**config.mk**
```make
export PLATFORM = asap7
export DESIGN_NAME = shifter_w_parallel_load
export DESIGN_NICKNAME = d
export VERILOG_FILES = /design/src/rtl/shifter_w_parallel_load_pkg.sv /design/src/rtl/shifter_w_parallel_load_shift_mux_cell.sv /design/src/rtl/shifter_w_parallel_load.sv
export SDC_FILE = /design/constraint.sdc
export NUM_CORES = 1
export LEC_CHECK = 0
export BUFFER_PORTS_ARGS = -buffer_cell BUFx2_ASAP7_75t_R
export CAP_MARGIN = 20
export CORE_MARGIN = 2
export CORE_UTILIZATION = 35
export CORNER = WC
export CTS_CLUSTER_SIZE = 30
export DETAILED_ROUTE_END_ITERATION = 10
export REMOVE_ABC_BUFFERS = 1
export SETUP_SLACK_MARGIN = 40.0
export SLEW_MARGIN = 20
export SYNTH_ARGS = -nofsm -noshare
export SYNTH_HDL_FRONTEND = slang
export SYNTH_HIERARCHICAL = 1
export SYNTH_MINIMUM_KEEP_SIZE = 0
export SYNTH_SLANG_ARGS = --single-unit
```
**constraint.sdc**
```tcl
# times in ps, capacitances in fF
create_clock -name Clk -period 280 [get_ports Clk]
set_input_delay 14 -clock Clk [delete_from_list [all_inputs] [get_ports Clk]]
set_output_delay 14 -clock Clk [all_outputs]
set_load 0.5 [all_outputs]
```
**src/rtl/shifter_w_parallel_load_pkg.sv**
```systemverilog
// Shared definitions for the universal shift register: mode encodings,
// the default register width and the per-bit next-value selection.
package shifter_w_parallel_load_pkg;

    localparam int DEFAULT_BUSWIDTH = 8;

    typedef enum logic [1:0] {
        MODE_HOLD = 2'b00,
        MODE_SHR  = 2'b01,
        MODE_SHL  = 2'b10,
        MODE_LOAD = 2'b11
    } mode_e;

    // Pick the next value of one register bit from its four candidate sources.
    // Anything that is not a recognised mode (e.g. X in simulation) holds.
    function automatic logic select_next_bit(
        input logic [1:0] mode,
        input logic       hold_bit,
        input logic       shr_bit,
        input logic       shl_bit,
        input logic       load_bit
    );
        logic next_bit;
        next_bit = hold_bit;
        case (mode)
            MODE_HOLD: next_bit = hold_bit;
            MODE_SHR:  next_bit = shr_bit;
            MODE_SHL:  next_bit = shl_bit;
            MODE_LOAD: next_bit = load_bit;
            default:   next_bit = hold_bit;
        endcase
        return next_bit;
    endfunction

endpackage

```
**src/rtl/shifter_w_parallel_load_shift_mux_cell.sv**
```systemverilog
// One bit of the shift register: a 4:1 source mux in front of a flip-flop
// with synchronous, active-high reset.
module shift_mux_cell
    import shifter_w_parallel_load_pkg::*;
(
    input  logic       clk,
    input  logic       rst,
    input  logic [1:0] mode,
    input  logic       hold_bit,
    input  logic       shr_bit,
    input  logic       shl_bit,
    input  logic       load_bit,
    output logic       q
);

    logic d;

    // Select the next bit value according to the shift/load mode.
    always_comb begin
        d = select_next_bit(mode, hold_bit, shr_bit, shl_bit, load_bit);
    end

    // Register the selected bit; reset wins over every mode.
    always_ff @(posedge clk) begin
        if (rst) begin
            q <= 1'b0;
        end else begin
            q <= d;
        end
    end

endmodule

```
**src/rtl/shifter_w_parallel_load.sv**
```systemverilog
// Universal shift register with parallel load. Each rising edge holds,
// shifts right (data_L fills the MSB), shifts left (data_R fills the LSB)
// or loads data_i. Shifted-out bits are dropped; there is no rotate.
// BUSWIDTH must be at least 2 so both end cells have a neighbour.
module shifter_w_parallel_load
    import shifter_w_parallel_load_pkg::*;
#(
    parameter int BUSWIDTH = DEFAULT_BUSWIDTH
) (
    input  logic                Clk,
    input  logic                Rst,
    input  logic [BUSWIDTH-1:0] data_i,
    input  logic                data_L,
    input  logic                data_R,
    input  logic [1:0]          S_i,
    output logic [BUSWIDTH-1:0] Y_o
);

    logic [BUSWIDTH-1:0] q;

    // One mux/flop cell per bit; the end cells take their serial fill from
    // the external data_L/data_R pins instead of a neighbouring bit.
    genvar i;
    generate
        for (i = 0; i < BUSWIDTH; i++) begin : g_bit
            logic shr_src;
            logic shl_src;

            if (i == BUSWIDTH - 1) begin : g_msb
                assign shr_src = data_L;
            end else begin : g_mid_r
                assign shr_src = q[i+1];
            end

            if (i == 0) begin : g_lsb
                assign shl_src = data_R;
            end else begin : g_mid_l
                assign shl_src = q[i-1];
            end

            shift_mux_cell u_cell (
                .clk      (Clk),
                .rst      (Rst),
                .mode     (S_i),
                .hold_bit (q[i]),
                .shr_bit  (shr_src),
                .shl_bit  (shl_src),
                .load_bit (data_i[i]),
                .q        (q[i])
            );
        end
    endgenerate

    // Output is the register contents directly, no combinational path from inputs.
    always_comb begin
        Y_o = q;
    end

endmodule

```
After elaboration in Yosys (flattened, before gate mapping)

Index checks and enable logic that the tools add are counted.
Widths: inputs -> output; s select.

Bits in registers: 8
Output and inout bits: 8
Logic and storage cells: 20
Input bits: 14

Reduce and logical (&&, ||, !) cells: 1
Mux-type cells: 8
Equal/unequal tests: 3

Operator list:

| kind               | number |
|---|---|
| $pmux 1 s3         | 8 |
| $eq 2x2->1 const B | 2 |
| $eq 2x1->1 const B | 1 |
| $logic_not 2->1    | 1 |

Longest topological paths before layout

Gate-level depths: netlist (run 1).

Depth after elaboration: 2
Mapped depth: 4
Depth with buffers taken out: 4

Hierarchy

Netlist (run 1), hierarchy kept.

By module, submodules not included:

| module                  | area an instance (µm²) | instances | sequential area each (µm²) | cells each |
|---|---|---|---|---|
| shift_mux_cell          | 1.035                  | 8         | 0.292                      | 10 |
| shifter_w_parallel_load | 0.583                  | 1         | 0.000                      | 8 |

Least setup slack after synthesis (run 1)

OpenSTA, ideal clock, no wires.

Kind: register to register
Start point: register g_bit[1].u_cell.q
End point: register g_bit[2].u_cell.q
Path buffers: 0
Period minus slack after synthesis: 216.5 ps
Path slack: 63.5 ps
Data required time: 250.1 ps
Arrival: 186.5 ps
Stages on the path, launching flop included: 5
Library setup time: 29.9 ps
Cells stage by stage: DFFHQNx1 INVx1 NAND2x1 OA211x2 AOI211x1

Cells in the longest elaborated chain, start to end: 1

Ends and longest elaborated chain:

| what                     | line                                         | source |
|---|---|---|
| start: declaration       | shifter_w_parallel_load_shift_mux_cell.sv:13 | `output logic q` |
| start signal: assignment | shifter_w_parallel_load_shift_mux_cell.sv:26 | `q <= 1'b0;` |
| start signal: assignment | shifter_w_parallel_load_shift_mux_cell.sv:28 | `q <= d;` |
| $pmux 1 s3               | shifter_w_parallel_load_pkg.sv:25            | `case (mode)` |
| end signal: assignment   | shifter_w_parallel_load_shift_mux_cell.sv:26 |  |
| end signal: assignment   | shifter_w_parallel_load_shift_mux_cell.sv:28 |  |
| end: declaration         | shifter_w_parallel_load_shift_mux_cell.sv:13 |  |

No other way between the ends.
A chain may end at the register's enable or synchronous reset.

Worst setup path in the final report (run 1)

Start point: register g_bit[2].u_cell.q
End point: register g_bit[3].u_cell.q

Cells in the longest elaborated chain, start to end: 1

Ends and longest elaborated chain:

| what                   | line |
|---|---|
| $pmux 1 s3             | shifter_w_parallel_load_pkg.sv:25 |
| end signal: assignment | shifter_w_parallel_load_shift_mux_cell.sv:26 |
| end signal: assignment | shifter_w_parallel_load_shift_mux_cell.sv:28 |
| end: declaration       | shifter_w_parallel_load_shift_mux_cell.sv:13 |

No other way between the ends.

==> results of run 1 <==
## layout make-up
class                      instances  share of cell area (%)
clock buffer                       3                    1.94
multi-input combinational         40                    40.3
timing repair buffer              23                    15.0
inverter                          32                    12.8
sequential                         8                    20.7
tap                               36                    9.30
## cells in the mapped netlist
master	count	area, um^2
OA211x2_ASAP7_75t_R	8	0.933
BUFx2_ASAP7_75t_R	8	0.583
INVx1_ASAP7_75t_R	32	1.40
DFFHQNx1_ASAP7_75t_R	8	2.33
NAND2x1_ASAP7_75t_R	16	1.40
OA21x2_ASAP7_75t_R	8	0.816
AOI211x1_ASAP7_75t_R	8	1.40
## power groups by stage
stage / Combinational [mW] / Clock (mW) / Sequential (mW)
floorplan: 0.0124 / 0 / 0.0302
global placement: 0.0213 / 0 / 0.0303
detailed placement: 0.0214 / 0 / 0.0302
CTS: 0.0217 / 0.0179 / 0.0294
global route: 0.0230 / 0.0189 / 0.0296
finish: 0.0214 / 0.0177 / 0.0296
## metal layers
layer  vias to the layer above  share of wire, %  global-route usage (%)  wire length (um)
M1                         300                 -                       -                 -
M2                         322                42                    5.70                72
M3                          27                37                    4.57                64
M4                          11                13                    1.69                22
M5                           0               6.4                    2.03                11
M6                           0                 0                       0                 0
M7                           -                 0                       0                 0
## cells by family after synthesis
kind of cell	Yosys count
buf+inv	40
compound gates	24
simple gates	16
flops	8
## stage by stage
| step | instances | area [um^2] |
|---|---|---|
| finish | 142 | 11.3 |
| global route | 142 | 11.3 |
| CTS | 142 | 11.2 |
| detailed placement | 138 | 10.9 |
| global placement | 138 | 10.9 |
| floorplan | 80 | 8.28 |
## how the worst max path moves through the flow
stage	from	end	slack, ps	cells past startpoint
after floorplan	g_bit[1].u_cell/q$_SDFF_PP0_	g_bit[2].u_cell/q$_SDFF_PP0_	64	4
after global placement	S_i[1]	g_bit[5].u_cell/q$_SDFF_PP0_	19	5
after global routing	g_bit[4].u_cell/q$_SDFF_PP0_	g_bit[5].u_cell/q$_SDFF_PP0_	41	4
after detailed placement	S_i[1]	g_bit[4].u_cell/q$_SDFF_PP0_	18	5
after CTS	g_bit[4].u_cell/q$_SDFF_PP0_	g_bit[5].u_cell/q$_SDFF_PP0_	44	4
final	g_bit[2].u_cell/q$_SDFF_PP0_	g_bit[3].u_cell/q$_SDFF_PP0_	49	4
## critical path, stage by stage (launching register included)
cell and delay (ps):
DFFHQNx1_ASAP7_75t_R 75, INVx1_ASAP7_75t_R 35, NAND2x1_ASAP7_75t_R 19, OA211x2_ASAP7_75t_R 60
AOI211x1_ASAP7_75t_R 22
## timing repair
item,in CTS,in global routing
setup endpoints to repair,0,3
endpoints found under the hold margin,8,0
gates resized for setup,0,3
hold buffers,1,0
==> impl_metrics.yaml, run 1 <==
outcome:
  status: "completed"
sta:
  timing.fmax_ghz: 4.33
  worst_pin_slew_ps: 163
  setup_viol: 0
  finalWorstPathRequiredPeriod_ps: 231
  setup_repair_after_global_routing_missed_its_margin: "false"
  final.setup_skew_ps: 4.07
  hold_viol: 0
  worst_case_setup_margin_in_the_final_layout_ps: 49.1
  setup-tns-final_ps: 0
  slew_headroom_pct: 49.1
  post-route-period-util_pct: 82.5
  fin_hold_ws_ps: 19.6
  slew_violations: 0
clock_network:
  cts.clk_slew.worst_paths_ps: 26
  tritoncts_buffer_count: 3
  worst_skew_pair.late_latency_ps: 56
  tritoncts: "done"
  post-cts-setup-buffers: 0
  cts_root_buffer: "BUFx2_ASAP7_75t_R"
  cts_htree_levels: 1
  number_of_buffers_on_the_longest_clock_path: 2
  numClockSinks: 8
power_and_ir_drop:
  max-vdd-ir-drop_mv: 2.25
  cellInternalPower_uw: 48.2
  share_clk_of_total_power_pct: 25.8
  share_seq_of_total_power_pct: 43.1
  power_density_mw_per_mm2: 6080
  power.combinational.fraction_pct: 31.2
  total_power_uw: 68.6
  sw_frac_of_total_pct: 29.7
  power.leakage_nw: 105
  p_switching_uw: 20.4
layout:
  syn2layout_area_growth_pct: 27.3
  multiInputGateArea_um2: 4.55
  nFillCells: 149
  antenna-diode-count: 0
  regMostFlops: "g_bit.u_cell/q"
  final_cell_mix: "INVx1_ASAP7_75t_R (29), BUFx2_ASAP7_75t_R (25), NAND2x1_ASAP7_75t_R (16)"
  largest_register_ff_count: 8
  final-seq-area_um2: 2.33
  reg_top3: "g_bit.u_cell/q x8"
  post_layout_util_pct: 46.7
  layout-drive-gt1-share_pct: 42.5
  fin_nets: 122
  layout_commonest_cell: "INVx1_ASAP7_75t_R"
yosys:
  post_synth_fa_ha_maj_area_fraction_pct: 0
  synth_sequential_area_ratio_pct: 26.3
  yosys_synthesis_warning_count: 40
  synth_compound_gate_area_share_pct: 35.5
  synth_comb_area_leader: "compound AO/OA/AOI/OAI gates"
  postSynthAreaPerCell_um2: 0.101
  synth.ff_latch_count: 8
  synthSimpleGateAreaFrac_pct: 15.8
  synthCells: 88
  synth-xor-area-share_pct: 0
  synth.lib_cells_used.distinct: 7
  syn-cell-area_um2: 8.87
die:
  die_wd_um: 9.03
  die-height_um: 9.03
  die_area_um2: 81.6
  io_pins: 22
  floorplan_row_count: 18
  core_area_um2: 24.1
  floorplan.initialDensity_pct: 36.7
route:
  drc_errors: 0
  drt-vias-per-instance: 4.65
  initialDrtViolationCount: 36
  detailedRoute.firstPassIterationCount: 2
  detail_route.wl_per_cell_um: 1.20
  detail-route-antenna-nets: 0
  via_count: 660
  route.final.wire_length_um: 171
worst_setup_path:
  r2r.worst_path.cells: 4
  worst_ep_required_time_ps: 316
  crit_fanout: 4
  reg2reg_to: "g_bit[3].u_cell/q$_SDFF_PP0_"
  setup.worst_path.class: "reg2reg"
  timing.reg2reg.setup_slack_ps: 49
  start_kind: "register"
  worstPathArrival_ps: 267
  critPathCaptureType: "register"
  r2r_start: "g_bit[2].u_cell/q$_SDFF_PP0_"
placed_design:
  place.gp.congestion: 0.473
  worst_setup_slack_post_dpl_ps: 17.7
  dp.final_hpwl_um: 134
  io_buffer_count: 21
run:
  max_cap_viol_count: 0
global_routing:
  grt_max_degree: 27
  first_global_vias: 645
  gr-total-overflow: 0
  grt.total_usage_pct: 2.81
  grt_pass1_wl_um: 286
worst_hold_path:
  worstHoldStart: "Rst"
  min_to: "g_bit[2].u_cell/q$_SDFF_PP0_"
  worst_hold_path.num_cells: 3
  hp-class: "in2reg"
No activity file was read; power rests on OpenSTA's default activity.
==> run 2, diff against run 1 <==
==> constraint.sdc (replaced) <==
# times in ps, capacitances in fF
create_clock -name Clk -period 215 [get_ports Clk]
set_input_delay 10.75 -clock Clk [delete_from_list [all_inputs] [get_ports Clk]]
set_output_delay 10.75 -clock Clk [all_outputs]
set_load 0.5 [all_outputs]
==> impl_metrics.yaml, run 2 (same netlist as run 1, synthesis figures left out) <==
power_and_ir_drop:
  power.leakage_nw: 138
  total_power_uw: 94.7
  p_switching_uw: 27.1
  cellInternalPower_uw: 67.5
  power.combinational.fraction_pct: 35.6
  share_clk_of_total_power_pct: 23.3
  share_seq_of_total_power_pct: 41.1
  sw_frac_of_total_pct: 28.6
  max-vdd-ir-drop_mv: 2.26
  power_density_mw_per_mm2: 7530
sta:
  final.setup_skew_ps: 3.31
  setup_repair_after_global_routing_missed_its_margin: "true"
  slew_headroom_pct: 70.9
  timing.fmax_ghz: 4.48
  hold_viol: 0
  setup_viol: 10
  finalWorstPathRequiredPeriod_ps: 223
  worst_case_setup_margin_in_the_final_layout_ps: -8.45
  post-route-period-util_pct: 104
  slew_violations: 0
  setup-tns-final_ps: -42.3
  worst_pin_slew_ps: 93.1
die:
  die_wd_um: 9.03
  io_pins: 22
  die-height_um: 9.03
  die_area_um2: 81.6
  floorplan_row_count: 18
  core_area_um2: 24.1
  floorplan.initialDensity_pct: 36.7
worst_setup_path:
  worstPathArrival_ps: 213
  r2r.worst_path.cells: 4
  worst_ep_required_time_ps: 204
  setup.worst_path.class: "reg2out"
  crit_fanout: 4
  r2r_start: "g_bit[5].u_cell/q$_SDFF_PP0_"
  start_kind: "register"
  critPathCaptureType: "output port"
  timing.reg2reg.setup_slack_ps: -4
  reg2reg_to: "g_bit[6].u_cell/q$_SDFF_PP0_"
  startpoint: "g_bit[6].u_cell/q$_SDFF_PP0_"
layout:
  largest_register_ff_count: 8
  layout_commonest_cell: "INVx1_ASAP7_75t_R"
  fin_nets: 133
  syn2layout_area_growth_pct: 41.9
  layout-drive-gt1-share_pct: 52.1
  nFillCells: 152
  reg_top3: "g_bit.u_cell/q x8"
  final_cell_mix: "INVx1_ASAP7_75t_R (24), BUFx2_ASAP7_75t_R (19), NAND2x1_ASAP7_75t_R (16), BUFx3_ASAP7_75t_R (15)"
  antenna-diode-count: 0
  regMostFlops: "g_bit.u_cell/q"
global_routing:
  grt_max_degree: 16
  grt_pass1_wl_um: 306
  first_global_vias: 693
  gr-total-overflow: 0
  grt.total_usage_pct: 3.03
placed_design:
  dp.final_hpwl_um: 148
  io_buffer_count: 21
  place.gp.congestion: 0.481
clock_network:
  tritoncts: "done"
  worst_skew_pair.late_latency_ps: 55
  cts_root_buffer: "BUFx2_ASAP7_75t_R"
  tritoncts_buffer_count: 3
  number_of_buffers_on_the_longest_clock_path: 2
  numClockSinks: 8
  post-cts-setup-buffers: 0
  cts_htree_levels: 1
  cts.clk_slew.worst_paths_ps: 24
route:
  drt-vias-per-instance: 4.65
  detail-route-antenna-nets: 0
  detail_route.wl_per_cell_um: 1.16
  drc_errors: 0
  initialDrtViolationCount: 22
  via_count: 712
  detailedRoute.firstPassIterationCount: 2
  route.final.wire_length_um: 177
worst_hold_path:
  min_to: "g_bit[3].u_cell/q$_SDFF_PP0_"
  worst_hold_path.num_cells: 3
  hp-class: "in2reg"
  worstHoldStart: "Rst"
outcome:
  status: "finished, violations left"
  violations: "negative setup slack"
run:
  max_cap_viol_count: 0
run 2: routing by layer:
layer	up-vias	wire [um]	GRT usage [%]
M3	33	72	5.23
M4	11	20	1.39
M1	322	-	-
M5	0	11	2.24
M7	-	0	0
M6	0	0	0
M2	346	73	6.14
run 2: final cells by class:
| class | count | area (um^2) | share of cell area, % |
|---|---|---|---|
| multi-input combinational | 40 | 4.55 | 36.2 |
| clock buffer | 3 | 0.219 | 1.74 |
| inverter | 32 | 1.52 | 12.1 |
| tap | 36 | 1.05 | 8.34 |
| sequential | 8 | 2.33 | 18.5 |
| timing repair buffer | 34 | 2.92 | 23.2 |
run 2: power by group through the flow:
| stage | Clock, mW | Sequential (mW) | Combinational (mW) |
|---|---|---|---|
| 2_1_floorplan | 0 | 0.0393 | 0.0161 |
| 3_3_place_gp | 0 | 0.0394 | 0.0317 |
| 3_5_place_dp | 0 | 0.0394 | 0.0319 |
| 4_1_cts | 0.0231 | 0.0389 | 0.0338 |
| 5_1_grt | 0.0243 | 0.0389 | 0.0358 |
| 6_report | 0.0221 | 0.0389 | 0.0337 |
run 2: worst max-delay path, stage by stage, from the launching register on:
cell and delay (ps):
DFFHQNx1_ASAP7_75t_R 81, INVx2_ASAP7_75t_R 26, BUFx3_ASAP7_75t_R 29, BUFx3_ASAP7_75t_R 22
run 2: through the flow:
| step | area, um^2 | hold slack (ps) | util, % | std cells | setup WS, ps |
|---|---|---|---|---|---|
| global route | 12.6 | 16.2 | 52.1 | 153 | -18.0 |
| floorplan | 8.28 | 3.75 | - | 80 | -1.41 |
| detailed placement | 11.9 | 57.8 | 49.4 | 149 | -10.2 |
| finish | 12.6 | 17.5 | 52.1 | 153 | -8.45 |
| global placement | 11.9 | 57.6 | 49.4 | 149 | -9.82 |
| CTS | 12.5 | 16.6 | 51.9 | 153 | -11.5 |
run 2: worst max-delay path by stage:
stage                                   endpoint  slack (ps)  cells past startpoint
floorplan           g_bit[2].u_cell/q$_SDFF_PP0_          -1                      4
global placement    g_bit[7].u_cell/q$_SDFF_PP0_         -10                      4
detailed placement  g_bit[3].u_cell/q$_SDFF_PP0_         -10                      4
CTS                                       Y_o[6]         -11                      3
global route                              Y_o[6]         -18                      3
finish                                    Y_o[6]          -8                      3
run 2: what timing repair did:
action / CTS / global route
cloned: 0 / 0
endpoints found under the hold margin: 8 / 0
setup endpoints to repair: 16 / 16
resized for setup: 21 / 1
pin swaps: 8 / 1
hold buffers: 1 / 0
==> run 3, diff against run 2 <==
--- a/config.mk
+++ b/config.mk
@@ -12,9 +12,7 @@
 export CORNER = WC
 export CTS_CLUSTER_SIZE = 30
 export DETAILED_ROUTE_END_ITERATION = 10
-export REMOVE_ABC_BUFFERS = 1
 export SETUP_SLACK_MARGIN = 40.0
-export SLEW_MARGIN = 20
 export SYNTH_ARGS = -nofsm -noshare
 export SYNTH_HDL_FRONTEND = slang
 export SYNTH_HIERARCHICAL = 1
==> impl_metrics.yaml, run 3 (same netlist as run 1, synthesis figures left out) <==
worst_setup_path:
  crit_fanout: 4
  critPathCaptureType: "output port"
  start_kind: "register"
  setup.worst_path.class: "reg2out"
  critical_path_buf_inv_count: 3
  timing.critical_path.cells: "INVx2, BUFx3, BUFx6f"
  worstPathArrival_ps: 212
  cpPeakStageDelay_ps: 80
  worst_ep_required_time_ps: 204
  slowest_stage: "DFFHQNx1_ASAP7_75t_R"
  category_of_cells_accounting_for_the_largest_share_of_critical_path_delay: "flip-flops"
sta:
  slew_violations: 0
  fin_hold_ws_ps: 16.9
  setup_viol: 9
  final.setup_skew_ps: 2.62
  hold_viol: 0
  post-route-period-util_pct: 104
  setup_repair_after_global_routing_missed_its_margin: "true"
  worst_case_setup_margin_in_the_final_layout_ps: -7.71
  finalWorstPathRequiredPeriod_ps: 223
  worst_pin_slew_ps: 92.8
  timing.fmax_ghz: 4.49
  setup-tns-final_ps: -31.9
  slew_headroom_pct: 71.0
layout:
  nFillCells: 157
  regMostFlops: "g_bit.u_cell/q"
  layout_commonest_cell: "INVx1_ASAP7_75t_R"
  antenna-diode-count: 0
  largest_register_ff_count: 8
  layout-drive-gt1-share_pct: 49.5
  final_cell_mix: "INVx1_ASAP7_75t_R (24), BUFx2_ASAP7_75t_R (18), NAND2x1_ASAP7_75t_R (16), BUFx3_ASAP7_75t_R (10)"
  reg_top3: "g_bit.u_cell/q x8"
  syn2layout_area_growth_pct: 36.2
  fin_nets: 127
clock_network:
  cts_root_buffer: "BUFx2_ASAP7_75t_R"
  worst_skew_pair.late_latency_ps: 55
  cts_htree_levels: 1
  number_of_buffers_on_the_longest_clock_path: 2
  numClockSinks: 8
  tritoncts_buffer_count: 3
  tritoncts: "done"
  post-cts-setup-buffers: 0
  cts.clk_slew.worst_paths_ps: 23
global_routing:
  grt.busiest_layer: "M2"
  grt_use_m2_pct: 5.08
  first_global_vias: 643
  global_routing_m3_resource_utilization_pct: 4.49
  grt_pass1_wl_um: 277
  grt.total_usage_pct: 2.78
  gr-total-overflow: 0
  global_route.usage.m4_pct: 1.80
  grt_max_degree: 19
die:
  floorplan_row_count: 18
  io_pins: 22
  die_wd_um: 9.03
  floorplan.initialDensity_pct: 36.7
  die_area_um2: 81.6
  core_area_um2: 24.1
  die-height_um: 9.03
route:
  detail_route.wl_per_cell_um: 1.15
  drc_errors: 0
  route.final.wire_length_um: 169
  initialDrtViolationCount: 4
  detailedRoute.firstPassIterationCount: 3
  detail-route-antenna-nets: 0
  drt-vias-per-instance: 4.70
  via_count: 691
power_and_ir_drop:
  cellInternalPower_uw: 65.8
  sw_frac_of_total_pct: 29.0
  p_switching_uw: 26.9
  share_clk_of_total_power_pct: 24.1
  power.leakage_nw: 128
  share_seq_of_total_power_pct: 41.9
  power.combinational.fraction_pct: 34.0
  max-vdd-ir-drop_mv: 3.07
  power_density_mw_per_mm2: 7690
placed_design:
  io_buffer_count: 21
  dp.final_hpwl_um: 140
  place.gp.congestion: 0.466
run:
  max_cap_viol_count: 0
worst_hold_path:
  hp-class: "in2reg"
yosys:
  mappedNetlistNets: 102
outcome:
  violations: "negative setup slack"
  status: "finished, violations left"
## run 3: cell count changes in the layout (fill, tap and decap cells not counted)
cell,before,now
BUFx2_ASAP7_75t_R,19,18
BUFx3_ASAP7_75t_R,15,10
## run 3: metal layers
metal | wire length (um) | part of all wire (%)
M2 | 63 | 37
M3 | 67 | 40
M4 | 18 | 11
M5 | 20 | 12
M6 | 0 | 0
M7 | 0 | 0
## run 3: power groups by stage
| stage | Clock, mW | Sequential, mW | Combinational, mW |
|---|---|---|---|
| 6_report | 0.0224 | 0.0389 | 0.0315 |
| 5_1_grt | 0.0246 | 0.0390 | 0.0336 |
| 4_1_cts | 0.0231 | 0.0388 | 0.0317 |
| 3_5_place_dp | 0 | 0.0399 | 0.0300 |
| 3_3_place_gp | 0 | 0.0398 | 0.0298 |
| 2_1_floorplan | 0 | 0.0398 | 0.0186 |
## run 3: metrics by stage
step,area [um^2],power [mW],setup WS (ps),utilization [%],std cells
4_1_cts,12.0,0.0936,-10.3,49.7,147
2_1_floorplan,8.97,0.0584,3.58,-,88
6_report,12.1,0.0928,-7.71,50.0,147
3_3_place_gp,11.5,0.0697,-3.54,47.8,143
3_5_place_dp,11.5,0.0699,-6.34,47.8,143
5_1_grt,12.1,0.0971,-18.5,50.0,147
## run 3: area by class of cell
cell class / instances / area, um^2 / share of cell area, %
Multi-Input combinational cell: 40 / 4.55 / 37.7
Timing Repair Buffer: 28 / 2.41 / 19.9
Sequential cell: 8 / 2.33 / 19.3
Inverter: 32 / 1.52 / 12.6
Tap cell: 36 / 1.05 / 8.70
Clock buffer: 3 / 0.219 / 1.81
## run 3: final timing paths
path                            cells past startpoint                          from                           end  slack (ps)
worst min register to register                      4  g_bit[0].u_cell/q$_SDFF_PP0_  g_bit[1].u_cell/q$_SDFF_PP0_         127
worst max register to register                      4  g_bit[1].u_cell/q$_SDFF_PP0_  g_bit[2].u_cell/q$_SDFF_PP0_          -7
worst max-delay path                                3  g_bit[6].u_cell/q$_SDFF_PP0_                        Y_o[6]          -8
worst min-delay path                                4                        data_L  g_bit[7].u_cell/q$_SDFF_PP0_          17
## run 3: tightest hold or removal path, delay by kind of cell
family | cells | cell delay, ps
compound gates | 2 | 49
buf+inv | 2 | 32
## run 3: timing repair
item                                   4_1_cts  5_1_grt
pin swaps                                    1        1
gates resized for setup                     11        2
setup endpoints to repair                   16       16
hold buffers                                 1        0
endpoints found under the hold margin        3        0
